--- src/rtl/gray_stream_convert.sv ---
// Pixel-stream converter between an FWFT input FIFO and an output FIFO:
// RGB passthrough, 8-bit luma or replicated luma, with frame/line accounting.
module gray_stream_convert #(
  parameter int MODE            = 1,
  parameter int PIXELS_PER_WORD = 1,
  parameter int IMG_WIDTH       = 720,
  parameter int IMG_HEIGHT      = 540,
  parameter int COEF_R          = 77,
  parameter int COEF_G          = 150,
  parameter int COEF_B          = 29,
  parameter int DWIDTH_IN       = 24 * PIXELS_PER_WORD,
  parameter int DWIDTH_OUT      = (MODE == 1 ? 8 : 24) * PIXELS_PER_WORD
) (
  input  logic                  clock,
  input  logic                  reset,
  input  logic                  enable,
  input  logic [DWIDTH_IN-1:0]  in_dout,
  input  logic                  in_empty,
  output logic                  in_rd_en,
  output logic [DWIDTH_OUT-1:0] out_din,
  input  logic                  out_full,
  output logic                  out_wr_en,
  output logic                  frame_done,
  output logic [15:0]           frame_count,
  output logic                  busy
);
  localparam int PPW    = PIXELS_PER_WORD;
  localparam int COLS   = IMG_WIDTH / PPW;
  localparam int COL_W  = (COLS > 1) ? $clog2(COLS) : 1;
  localparam int LINE_W = (IMG_HEIGHT > 1) ? $clog2(IMG_HEIGHT) : 1;
  localparam logic [COL_W-1:0]  LAST_COL  = COL_W'(COLS - 1);
  localparam logic [LINE_W-1:0] LAST_LINE = LINE_W'(IMG_HEIGHT - 1);

  logic                  advance, last_col, last_line;
  logic                  run_q, run_d;
  logic                  s0_valid_q, s0_valid_d;
  logic                  s1_valid_q, s1_valid_d;
  logic                  s2_valid_q, s2_valid_d;
  logic [DWIDTH_IN-1:0]  s0_data_q, s0_data_d;
  logic [DWIDTH_OUT-1:0] s2_data_q, s2_data_d;
  logic [COL_W-1:0]      col_q, col_d;
  logic [LINE_W-1:0]     line_q, line_d;
  logic [15:0]           frame_count_q, frame_count_d;
  wire  [DWIDTH_OUT-1:0] s2_fmt;

  // run_q keeps the first cycle after reset free of pops so every output reads zero there.
  always_comb begin
    advance     = !out_full;
    in_rd_en    = reset & run_q & enable & !in_empty & advance;
    out_wr_en   = s2_valid_q & !out_full;
    last_col    = (col_q == LAST_COL);
    last_line   = (line_q == LAST_LINE);
    frame_done  = out_wr_en & last_col & last_line;
    busy        = s0_valid_q | s1_valid_q | s2_valid_q | (col_q != '0) | (line_q != '0);
    out_din     = s2_data_q;
    frame_count = frame_count_q;
  end

  always_comb begin
    run_d      = 1'b1;
    s0_valid_d = s0_valid_q;
    s1_valid_d = s1_valid_q;
    s2_valid_d = s2_valid_q;
    s0_data_d  = s0_data_q;
    s2_data_d  = s2_data_q;
    if (advance) begin
      s0_valid_d = in_rd_en;
      s1_valid_d = s0_valid_q;
      s2_valid_d = s1_valid_q;
      if (in_rd_en)   s0_data_d = in_dout;
      if (s1_valid_q) s2_data_d = s2_fmt;
    end
  end

  always_comb begin
    col_d         = col_q;
    line_d        = line_q;
    frame_count_d = frame_count_q;
    if (out_wr_en) begin
      if (last_col) begin
        col_d = '0;
        if (last_line) begin
          line_d        = '0;
          frame_count_d = frame_count_q + 16'd1;
        end else begin
          line_d = line_q + 1'b1;
        end
      end else begin
        col_d = col_q + 1'b1;
      end
    end
  end

  always_ff @(posedge clock) begin
    if (!reset) begin
      run_q         <= 1'b0;
      s0_valid_q    <= 1'b0;
      s1_valid_q    <= 1'b0;
      s2_valid_q    <= 1'b0;
      s0_data_q     <= '0;
      s2_data_q     <= '0;
      col_q         <= '0;
      line_q        <= '0;
      frame_count_q <= '0;
    end else begin
      run_q         <= run_d;
      s0_valid_q    <= s0_valid_d;
      s1_valid_q    <= s1_valid_d;
      s2_valid_q    <= s2_valid_d;
      s0_data_q     <= s0_data_d;
      s2_data_q     <= s2_data_d;
      col_q         <= col_d;
      line_q        <= line_d;
      frame_count_q <= frame_count_d;
    end
  end

  if (MODE == 0) begin : g_pass
    logic [DWIDTH_IN-1:0] s1_data_q, s1_data_d;

    always_comb begin
      s1_data_d = s1_data_q;
      if (advance && s0_valid_q) s1_data_d = s0_data_q;
    end

    always_ff @(posedge clock) begin
      if (!reset) s1_data_q <= '0;
      else        s1_data_q <= s1_data_d;
    end

    assign s2_fmt = s1_data_q;
  end else begin : g_luma
    localparam logic [15:0] CR = {8'd0, 8'(COEF_R)};
    localparam logic [15:0] CG = {8'd0, 8'(COEF_G)};
    localparam logic [15:0] CB = {8'd0, 8'(COEF_B)};
    logic [PPW-1:0][15:0] prod_r_q, prod_r_d;
    logic [PPW-1:0][15:0] prod_g_q, prod_g_d;
    logic [PPW-1:0][15:0] prod_b_q, prod_b_d;

    // Pixel i sits MSB-first; within a pixel the byte order is B, G, R from the top.
    always_comb begin
      prod_r_d = prod_r_q;
      prod_g_d = prod_g_q;
      prod_b_d = prod_b_q;
      if (advance && s0_valid_q) begin
        for (int i = 0; i < PPW; i++) begin
          prod_b_d[i] = 16'(s0_data_q[DWIDTH_IN-1-24*i -: 8]) * CB;
          prod_g_d[i] = 16'(s0_data_q[DWIDTH_IN-9-24*i -: 8]) * CG;
          prod_r_d[i] = 16'(s0_data_q[DWIDTH_IN-17-24*i -: 8]) * CR;
        end
      end
    end

    always_ff @(posedge clock) begin
      if (!reset) begin
        prod_r_q <= '0;
        prod_g_q <= '0;
        prod_b_q <= '0;
      end else begin
        prod_r_q <= prod_r_d;
        prod_g_q <= prod_g_d;
        prod_b_q <= prod_b_d;
      end
    end

    for (genvar g = 0; g < PPW; g++) begin : g_pix
      logic [9:0] scaled;
      logic [7:0] gray;
      assign scaled = 10'((18'(prod_r_q[g]) + 18'(prod_g_q[g]) + 18'(prod_b_q[g])) >> 8);
      assign gray   = (scaled > 10'd255) ? 8'hFF : scaled[7:0];
      if (MODE == 1) begin : g_y
        assign s2_fmt[DWIDTH_OUT-1-8*g -: 8] = gray;
      end else begin : g_rgb
        assign s2_fmt[DWIDTH_OUT-1-24*g -: 24] = {3{gray}};
      end
    end
  end

endmodule

--- config.mk ---
export PLATFORM = ihp-sg13g2
export DESIGN_NAME = gray_stream_convert
export DESIGN_NICKNAME = d
export VERILOG_FILES = /design/src/rtl/gray_stream_convert.sv
export SDC_FILE = /design/constraint.sdc
export NUM_CORES = 1
export LEC_CHECK = 0
export BUFFER_PORTS_ARGS = -buffer_cell sg13g2_buf_4
export CAP_MARGIN = 20
export CORE_MARGIN = 35
export CORE_UTILIZATION = 57
export CTS_BUF_LIST = sg13g2_buf_16
export DETAILED_ROUTE_END_ITERATION = 6
export GPL_TIMING_DRIVEN = 1
export PLACE_DENSITY_LB_ADDON = 0.05
export SETUP_SLACK_MARGIN = 0.15
export SLEW_MARGIN = 20
export SYNTH_ARGS = -nofsm -noshare
export SYNTH_HDL_FRONTEND = slang
export SYNTH_SLANG_ARGS = --single-unit
--- constraint.sdc ---
create_clock -name clock -period 2.8 [get_ports clock]
set_input_delay 0.7 -clock clock [delete_from_list [all_inputs] [get_ports clock]]
set_output_delay 0.7 -clock clock [all_outputs]
set_load 0.02 [all_outputs]
==> flow_summary.ini, run 1 <==
[power]
p_int_mw = 4.852
p_leak_nw = 627.1
seq_power_share_pct = 38.9
p_per_area_nw_per_um2 = 278.4
clkPwrFrac_pct = 58.2
pwr-share-comb_pct = 2.9
swShare_pct = 16.19
vdd_ir_drop_max_uv = 3966
p_sw_mw = 0.9375

[clock_network]
cts.sinks = 115
ctsRootBufferMaster = buf_16
clk_pin_slew_ns = 0.02
htreeDepth = 5
cts.path.max_buffers = 3
cts_tree = done
cts_buffers = 49
insertion_delay_ns = 0.29

[global_routing]
grt_pass1_wl_um = 54170
grt_pass1_vias = 8849
grt.overflow.total = 0
grt_max_degree = 17
grt_antenna_before_repair = 0
grt_usage_pct = 7.559

[sta]
period_needed_ns = 2.815
setup_violations = 1
hold_viol_final = 0
holdWs_ns = 0.3075
rsz0062_at_grt = true
period_share_pct = 100.5
fmax_mhz = 355.2
relSlewSlack_pct = 84.03
setup_slack_ns = -0.01532
clock_skew_ns = 0.009003
drv_slew = 0
fanout_violations = 1
max_slew.worst_pin.slew_ns = 0.4005

[die]
io_pins = 57
tapCellCount = 0
die_w_um = 242.1
core_area_um2 = 28580
die-area_um2 = 58600
dieHeight_um = 242.1
rows = 44
start_util_pct = 59.05

[place]
pre_cts_ws_ns = -0.07410
place.port_buffers = 56
gp_congestion = 0.4979
dpl.hpwl_um = 24930
placed_cells = 1456

[hold_path]
hold_path_class = reg -> reg
hold_depth = 2
min_to = g_luma.prod_b_q[3]
min_from = g_luma.prod_b_q[3]

[layout]
final_common_cell = nor2_1
drive_gt1_share_pct = 8.724
n_antenna_cell = 0
final_cells = 1536
num-nets-final = 1554
mostFrequentLayoutCells = nor2_1 (156), nand2_1 (142), a21oi_1 (139)
syn_to_final_growth_pct = 23.24
fillerInstances = 1334

[run_status]
violations = fanout limit, setup timing
status = finished, violations left

[detailed_routing]
ant_nets = 0
post-route-drc-count = 0
num_vias = 9027
wl_per_cell_um = 21.74
drt_iter0_markers = 509
drt_wl_total_um = 33390
firstDrtPassIters = 5
viasPerCell = 5.877

[yosys]
ys_warn_count = 1
postSynthCellCount = 1287
synthFlopType = dfrbpq_1
seq_area_frac_synth_pct = 33.38
synth_area_um2 = 16880
avgSynthCellArea_um2 = 13.11
ys_seq_elements = 115
ys_types = 35

[critical_path]
required_ns = 2.96
critPathLaunchType = flip-flop
arrival_ns = 2.98
crit_fanout = 8
r2r_end = out_din[5]
crit_path_end_kind = flip-flop
startpoint = g_luma.prod_g_q[3]
rrSetupSlack_ns = -0.02
r2r-start = g_luma.prod_g_q[3]
worstRegToRegCells = 19
path_class = reg -> reg

[run]
cap_violations = 0
synthesized netlist by cell type, drive strengths merged, types with 14 or more instances:
cell type	number	area share [%]
nor2	162	7.1
nand2	142	6.1
a21oi	141	7.6
buf	117	6.2
dfrbpq	115	33
xnor2	109	9.4
o21ai	106	5.7
nand2b	46	2.5
inv	45	1.5
xor2	45	3.9
nand3	36	1.9
nor3	34	1.8
a22oi	24	1.5
nor2b	24	1.3
and2	23	1.2
a221oi	22	1.9
nand4	16	1.0
nor4	16	1.2
or2	15	0.81
a21o	14	1.1
kinds of logic (layout without fill, tap and decap cells):
logic type / after synthesis / count (layout) / synth area share, %
other: 1 / 115 / 0.04300
DFF: 115 / 115 / 33.38
buffers and inverters: 162 / 297 / 7.622
muxes: 8 / 8 / 0.8601
xor gates and xnor gates: 154 / 154 / 13.25
AOI/OAI and AO/OA: 307 / 307 / 17.80
and+or+nand+nor: 540 / 540 / 27.05
per-stage QoR:
stage / power (mW) / TNS [ns] / instance area (um2) / utilization (%)
2_1_floorplan: 2.380 / -0.3976 / 17750 / -
3_3_place_gp: 2.425 / 0 / 18320 / 64.11
3_5_place_dp: 2.427 / -0.07598 / 18320 / 64.11
4_1_cts: 5.807 / 0 / 20690 / 72.38
5_1_grt: 5.928 / -0.9917 / 20800 / 72.78
6_report: 5.790 / -0.01532 / 20800 / 72.78
sequential cells by signal, summed over array words and instances (netlist names):
signal           cells
g_luma.prod_g_q     15
out_din              8
frame_count         16
g_luma.prod_r_q     15
s0_data_q           24
s0_valid_q           1
s1_valid_q           1
col_q               10
run_q                1
g_luma.prod_b_q     13
s2_valid_q           1
line_q              10
how the worst max path moves through the flow:
stage                           end  slack (ns)  cells past startpoint
floorplan           frame_count[15]       -0.17                     19
global placement         out_din[5]        0.04                     17
detailed placement       out_din[5]       -0.07                     17
CTS                      out_din[5]        0.15                     19
global route             out_din[5]       -0.15                     22
finish                   out_din[5]       -0.02                     19
routing by layer:
layer   vias up  track usage, %  routed length (um)
Metal1     4779               -                   -
Metal4        0               0                1184
Metal3      229           11.84               14480
Metal2     4019           19.14               17720
Metal5        -               0                   0
cell type report:
type                       instances  area, um2  area share (%)
clock buffer                      49       2223           10.69
clock inverter                    13      70.76          0.3402
sequential                       115       5639           27.11
timing repair buffer             190       1814           8.723
inverter                          45      246.8           1.186
multi-input combinational       1009       9972           47.94
tie                              115      834.6           4.013
critical path, cell delays in order, from the launching register on:
cell and delay (ns):
dfrbpq_2 0.20, a21o_1 0.11, o21ai_1 0.09, buf_1 0.10
o21ai_1 0.18, nor4_2 0.09, a221oi_1 0.14, buf_8 0.13
nand4_1 0.14, and4_1 0.15, a221oi_1 0.22, nor2b_2 0.18
buf_2 0.10, o21ai_1 0.07, a221oi_1 0.18, a21o_1 0.15
nand4_1 0.12, nor4_2 0.15, xnor2_1 0.12, a21oi_1 0.07
power by group through the flow:
stage / registers [mW] / clock network [mW] / logic, mW
finish: 2.25 / 3.37 / 0.165
global route: 2.25 / 3.49 / 0.185
CTS: 2.25 / 3.39 / 0.162
detailed placement: 2.27 / 0 / 0.160
global placement: 2.27 / 0 / 0.158
floorplan: 2.26 / 0 / 0.120
what timing repair did:
item	CTS	global route
setup buffers	7	11
hold endpoints to repair	0	0
cloned	0	0
resized for setup	1	10
hold buffers	0	0
setup endpoints to repair	8	15
pin swaps	11	18
Power figures use the tool's default switching activity.
==> inputs of run 2 (changes only) <==
CORE_UTILIZATION = 63   (was 57)
clock period = 3 ns   (was 2.8 ns; I/O delays follow)
==> flow_summary.ini, run 2 (synthesized netlist as in run 1, its figures left out) <==
[global_routing]
grt_pass1_wl_um = 54320
grt.overflow.total = 0
grt_max_degree = 17
grt_usage_pct = 8.044
grt_pass1_vias = 8825
grt_antenna_before_repair = 0

[critical_path]
crit_top_cell = a221oi_1
path_delay_family = compound AO/OA/AOI/OAI gates
required_ns = 3.16
r2r-start = g_luma.prod_g_q[6]
r2r_end = out_din[5]
slowest_stage = a221oi_1
arrival_ns = 3.01
path_class = reg -> reg
critPathMaxStageDelay_ns = 0.23
crit_fanout = 8
critPathLaunchType = flip-flop
crit_path_end_kind = flip-flop
crit_buf_inv = 5
rrSetupSlack_ns = 0.15
worstRegToRegCells = 21
crit_chain = xor2_1 -> xnor2_1 -> a21oi_2 -> nor4_2 -> a221oi_1 -> buf_4 -> nand4_1 -> buf_1 -> nand4_1 -> a221oi_1 -> buf_2 -> nand3b_1 -> buf_2 -> nor2_1 -> a221oi_1 -> a22oi_1 -> buf_1 -> and4_1 -> nor4_2 -> xnor2_1 -> a21oi_1

[detailed_routing]
routed-wl-metal3_um = 14250
drt_iter0_markers = 557
viasPerCell = 6.100
wl_per_cell_um = 22.50
post-route-drc-count = 0
routedLengthmetal2_um = 18390
drt_wl_total_um = 34360
metal4_length_um = 1702
firstDrtPassIters = 5
ant_nets = 0
num_vias = 9315
top_layer_used = Metal5

[sta]
max_slew.worst_pin.slew_ns = 0.3812
period_share_pct = 94.91
clock_skew_ns = 0.004772
fmax_mhz = 351.2
rsz0062_at_grt = true
drv_slew = 0
period_needed_ns = 2.847
setup_violations = 0
hold_viol_final = 0
relSlewSlack_pct = 84.80
fanout_violations = 1
setup_slack_ns = 0.1526

[layout]
final_cells = 1527
n_antenna_cell = 0
fillerInstances = 1109
mostFrequentLayoutCells = nor2_1 (156), nand2_1 (142), a21oi_1 (139)
num-nets-final = 1545
final_common_cell = nor2_1
syn_to_final_growth_pct = 23.12
drive_gt1_share_pct = 9.234
largest_register_ff_count = 24
top_register = s0_data_q
final_util_pct = 80.20

[die]
dieHeight_um = 233.7
start_util_pct = 65.14
io_pins = 57
tapCellCount = 0
rows = 42
die_w_um = 233.7
core_area_um2 = 25910
die-area_um2 = 54600

[place]
pre_cts_ws_ns = -0.05303
gp_congestion = 0.5044
placed_cells = 1441
place.port_buffers = 56
dpl.hpwl_um = 24250

[run]
cap_violations = 0

[clock_network]
cts.path.max_buffers = 3
cts_tree = done
cts_buffers = 49
cts.sinks = 115
insertion_delay_ns = 0.29
htreeDepth = 5
ctsHoldBuffers = 0
ctsRootBufferMaster = buf_16
clk_pin_slew_ns = 0.02

[power]
p_per_area_nw_per_um2 = 259.7
pwr-share-comb_pct = 2.9
p_leak_nw = 465.7
seq_power_share_pct = 39.0
swShare_pct = 16.07
p_sw_mw = 0.8673
clkPwrFrac_pct = 58.2
p_int_mw = 4.528
vdd_ir_drop_max_uv = 11160

[run_status]
violations = fanout limit
status = finished, violations left

[hold_path]
min_to = g_luma.prod_g_q[6]
min_from = g_luma.prod_g_q[6]
hold_depth = 2
hold_path_class = reg -> reg
## run 2: power groups by stage
stage / clock, mW / sequential (mW) / combinational, mW
final: 3.14 / 2.10 / 0.155
after detailed placement: 0 / 2.12 / 0.148
after global routing: 3.24 / 2.10 / 0.173
after floorplan: 0 / 2.11 / 0.112
after global placement: 0 / 2.12 / 0.146
after CTS: 3.15 / 2.10 / 0.151
## run 2: per-stage QoR
stage,instance area [um2],setup TNS [ns],power (mW),hold slack [ns]
2_1_floorplan,17750,-0.02298,2.222,0.2864
3_3_place_gp,18210,0,2.261,0.3031
3_5_place_dp,18210,-0.05303,2.264,0.3132
4_1_cts,20540,0,5.402,0.3210
5_1_grt,20780,0,5.515,0.3250
6_report,20780,0,5.396,0.3151
## run 2: timing repair
item	4_1_cts	5_1_grt
setup endpoints to repair	7	11
endpoints found under the hold margin	0	0
pin swaps	2	23
setup buffers	4	20
gates resized for setup	1	19
## run 2: worst reg2reg max path, stage delays in order (launching register included)
cell and delay (ns):
dfrbpq_2 0.20, xor2_1 0.12, xnor2_1 0.18, a21oi_2 0.08, nor4_2 0.14, a221oi_1 0.10, buf_4 0.13, nand4_1 0.08
buf_1 0.09, nand4_1 0.16, a221oi_1 0.19, buf_2 0.14, nand3b_1 0.09, buf_2 0.09, nor2_1 0.04, a221oi_1 0.23
a22oi_1 0.16, buf_1 0.10, and4_1 0.09, nor4_2 0.13, xnor2_1 0.12, a21oi_1 0.07
## run 2: routing by layer
metal | global-route usage [%] | vias to the layer above
Metal5 | 0 | -
Metal4 | 0.03907 | 4
Metal3 | 12.14 | 339
Metal2 | 20.89 | 4209
Metal1 | - | 4763
## run 2: worst max path at each step
stage	end	depth (start not counted)	slack, ns	start
after global routing	out_din[5]	20	0.004	g_luma.prod_g_q[3]
after global placement	frame_count[15]	17	0.08	out_full
after floorplan	frame_count[15]	19	-0.02	out_full
after detailed placement	frame_count[15]	17	-0.05	out_full
after CTS	frame_count[15]	17	0.16	out_full
final	out_din[5]	21	0.15	g_luma.prod_g_q[6]
## run 2: layout make-up
class                      count  area (um2)  share of cell area [%]
sequential                   115        5641                   27.15
clock buffer                  49        2223                   10.70
timing repair buffer         181        1745                   8.400
tie                          115       834.6                   4.016
clock inverter                13       70.76                  0.3405
multi-input combinational   1009       10020                   48.21
inverter                      45       246.8                   1.187
==> inputs of run 3 (changes only) <==
SETUP_SLACK_MARGIN = 0.4   (was 0.15)
==> flow_summary.ini, run 3 (synthesized netlist as in run 1, its figures left out) <==
[run]
cap_violations = 0

[place]
place.port_buffers = 56
placed_cells = 1441
gp_congestion = 0.5044
dpl.hpwl_um = 24250
place_area_um2 = 18210
pre_cts_ws_ns = -0.05303

[sta]
period_needed_ns = 2.843
period_share_pct = 94.78
finalSetupTns_ns = 0
hold_viol_final = 0
drv_slew = 0
max_slew.worst_pin.slew_ns = 0.3797
clock_skew_ns = 0.01052
fanout_violations = 1
setup_violations = 0
setup_slack_ns = 0.1567
fmax_mhz = 351.7
relSlewSlack_pct = 84.86
rsz0062_at_grt = true
holdWs_ns = 0.3197

[critical_path]
slowest_stage = a22oi_1
critPathLaunchType = flip-flop
crit_buf_inv = 4
cp.depth = 20
r2r_end = out_din[5]
arrival_ns = 3.01
startpoint = g_luma.prod_g_q[3]
crit_fanout = 8
r2r-start = g_luma.prod_g_q[3]
crit_path_end_kind = flip-flop
worstRegToRegCells = 20
critPathMaxStageDelay_ns = 0.21
path_delay_family = simple AND/OR/NAND/NOR gates
critPathCapture = out_din[5]
crit_chain = a21o_1 -> o21ai_1 -> buf_2 -> o21ai_1 -> nor4_1 -> a221oi_1 -> buf_4 -> nand4_1 -> and4_1 -> a221oi_1 -> buf_2 -> nor2b_2 -> or4_1 -> nand4_1 -> a22oi_1 -> buf_1 -> and4_1 -> nor4_2 -> xnor2_1 -> a21oi_1
required_ns = 3.17
path_class = reg -> reg
rrSetupSlack_ns = 0.16

[layout]
fillerInstances = 1068
mostFrequentLayoutCells = nor2_1 (155), nand2_1 (141), a21oi_1 (137)
largest_register_ff_count = 24
multiInputGateArea_um2 = 10030
n_antenna_cell = 0
syn_to_final_growth_pct = 24.38
final_common_cell = nor2_1
num-nets-final = 1564
stdcell_area_um2 = 20990
seqCellArea_um2 = 5646
drive_gt1_share_pct = 10.09
top_register = s0_data_q
final_cells = 1546
final_util_pct = 81.02

[detailed_routing]
wl_per_cell_um = 22.88
firstDrtPassIters = 5
ant_nets = 0
drt_iter0_markers = 621
drt_wl_total_um = 35370
num_vias = 9493
metal4_length_um = 2198
routedLengthmetal2_um = 18630
routed-wl-metal3_um = 14530
viasPerCell = 6.140
post-route-drc-count = 0

[global_routing]
grt_pass1_wl_um = 55460
grt_usage_pct = 8.230
grt.overflow.total = 0
grt_antenna_before_repair = 0
grt_pass1_vias = 8910
grt_max_degree = 17

[die]
die-area_um2 = 54600
io_pins = 57
start_util_pct = 65.14
die_w_um = 233.7
tapCellCount = 0
dieHeight_um = 233.7
rows = 42
core_area_um2 = 25910

[clock_network]
ctsHoldBuffers = 0
cts.path.max_buffers = 3
htreeDepth = 5
insertion_delay_ns = 0.29
ctsRootBufferMaster = buf_16
clk_pin_slew_ns = 0.02
cts_buffers = 49
cts.sinks = 115
cts_tree = done

[power]
power.total_mw = 5.411
p_leak_nw = 461.4
vdd_ir_drop_max_uv = 11130
p_per_area_nw_per_um2 = 257.8

[run_status]
violations = fanout limit
status = finished, violations left

[hold_path]
hold_path_class = reg -> reg
==> run 3: changes by cell type in the layout (fill, tap and decap cells not counted), moves of 2 or more <==
cell / delta
a21oi_1: -2
buf_4: -2
buf_2: +8
buf_1: +11
dfrbpq_2: +3
a21oi_2: +2
dfrbpq_1: -3
==> run 3: final cells by class <==
cell class              count  share of cell area [%]
clock buffers              49                   10.59
clock inverters            13                  0.3371
inverters                  45                   1.193
multi-input cells        1009                   47.78
flip-flops and latches    115                   26.90
tie cells                 115                   3.976
repair buffers            200                   9.231
==> run 3: power by group <==
group	switching (mW)	internal, mW
logic	0.0955	0.0638
clock network	0.775	2.37
registers	0.00883	2.09
total	0.879	4.53
==> run 3: how the worst min path moves through the flow <==
stage / start / endpoint / slack (ns) / cells past startpoint
6_report: g_luma.prod_g_q[1] / g_luma.prod_g_q[1] / 0.32 / 2
5_1_grt: g_luma.prod_b_q[1] / g_luma.prod_b_q[1] / 0.34 / 2
4_1_cts: s2_valid_q / s2_valid_q / 0.32 / 2
3_5_place_dp: s1_valid_q / s1_valid_q / 0.31 / 2
3_3_place_gp: s1_valid_q / s1_valid_q / 0.30 / 2
2_1_floorplan: s1_valid_q / s1_valid_q / 0.29 / 2
==> run 3: routing by layer <==
metal	track usage [%]	vias up	part of all wire [%]
Metal1	-	4806	-
Metal2	21.62	4336	53
Metal3	12.23	349	41
Metal4	0.03907	2	6.2
Metal5	0	-	0.011
==> run 3: worst min-delay path, delay by kind of cell (launching register included) <==
kind | cells | cell delay [ns]
flops | 1 | 0.18
compound gates | 1 | 0.06
simple gates | 1 | 0.04
==> run 3: timing repair <==
action,in CTS,in global routing
resized for setup,22,16
setup endpoints to repair,13,21
setup buffers,19,24
endpoints found under the hold margin,0,0
pin swaps,28,17
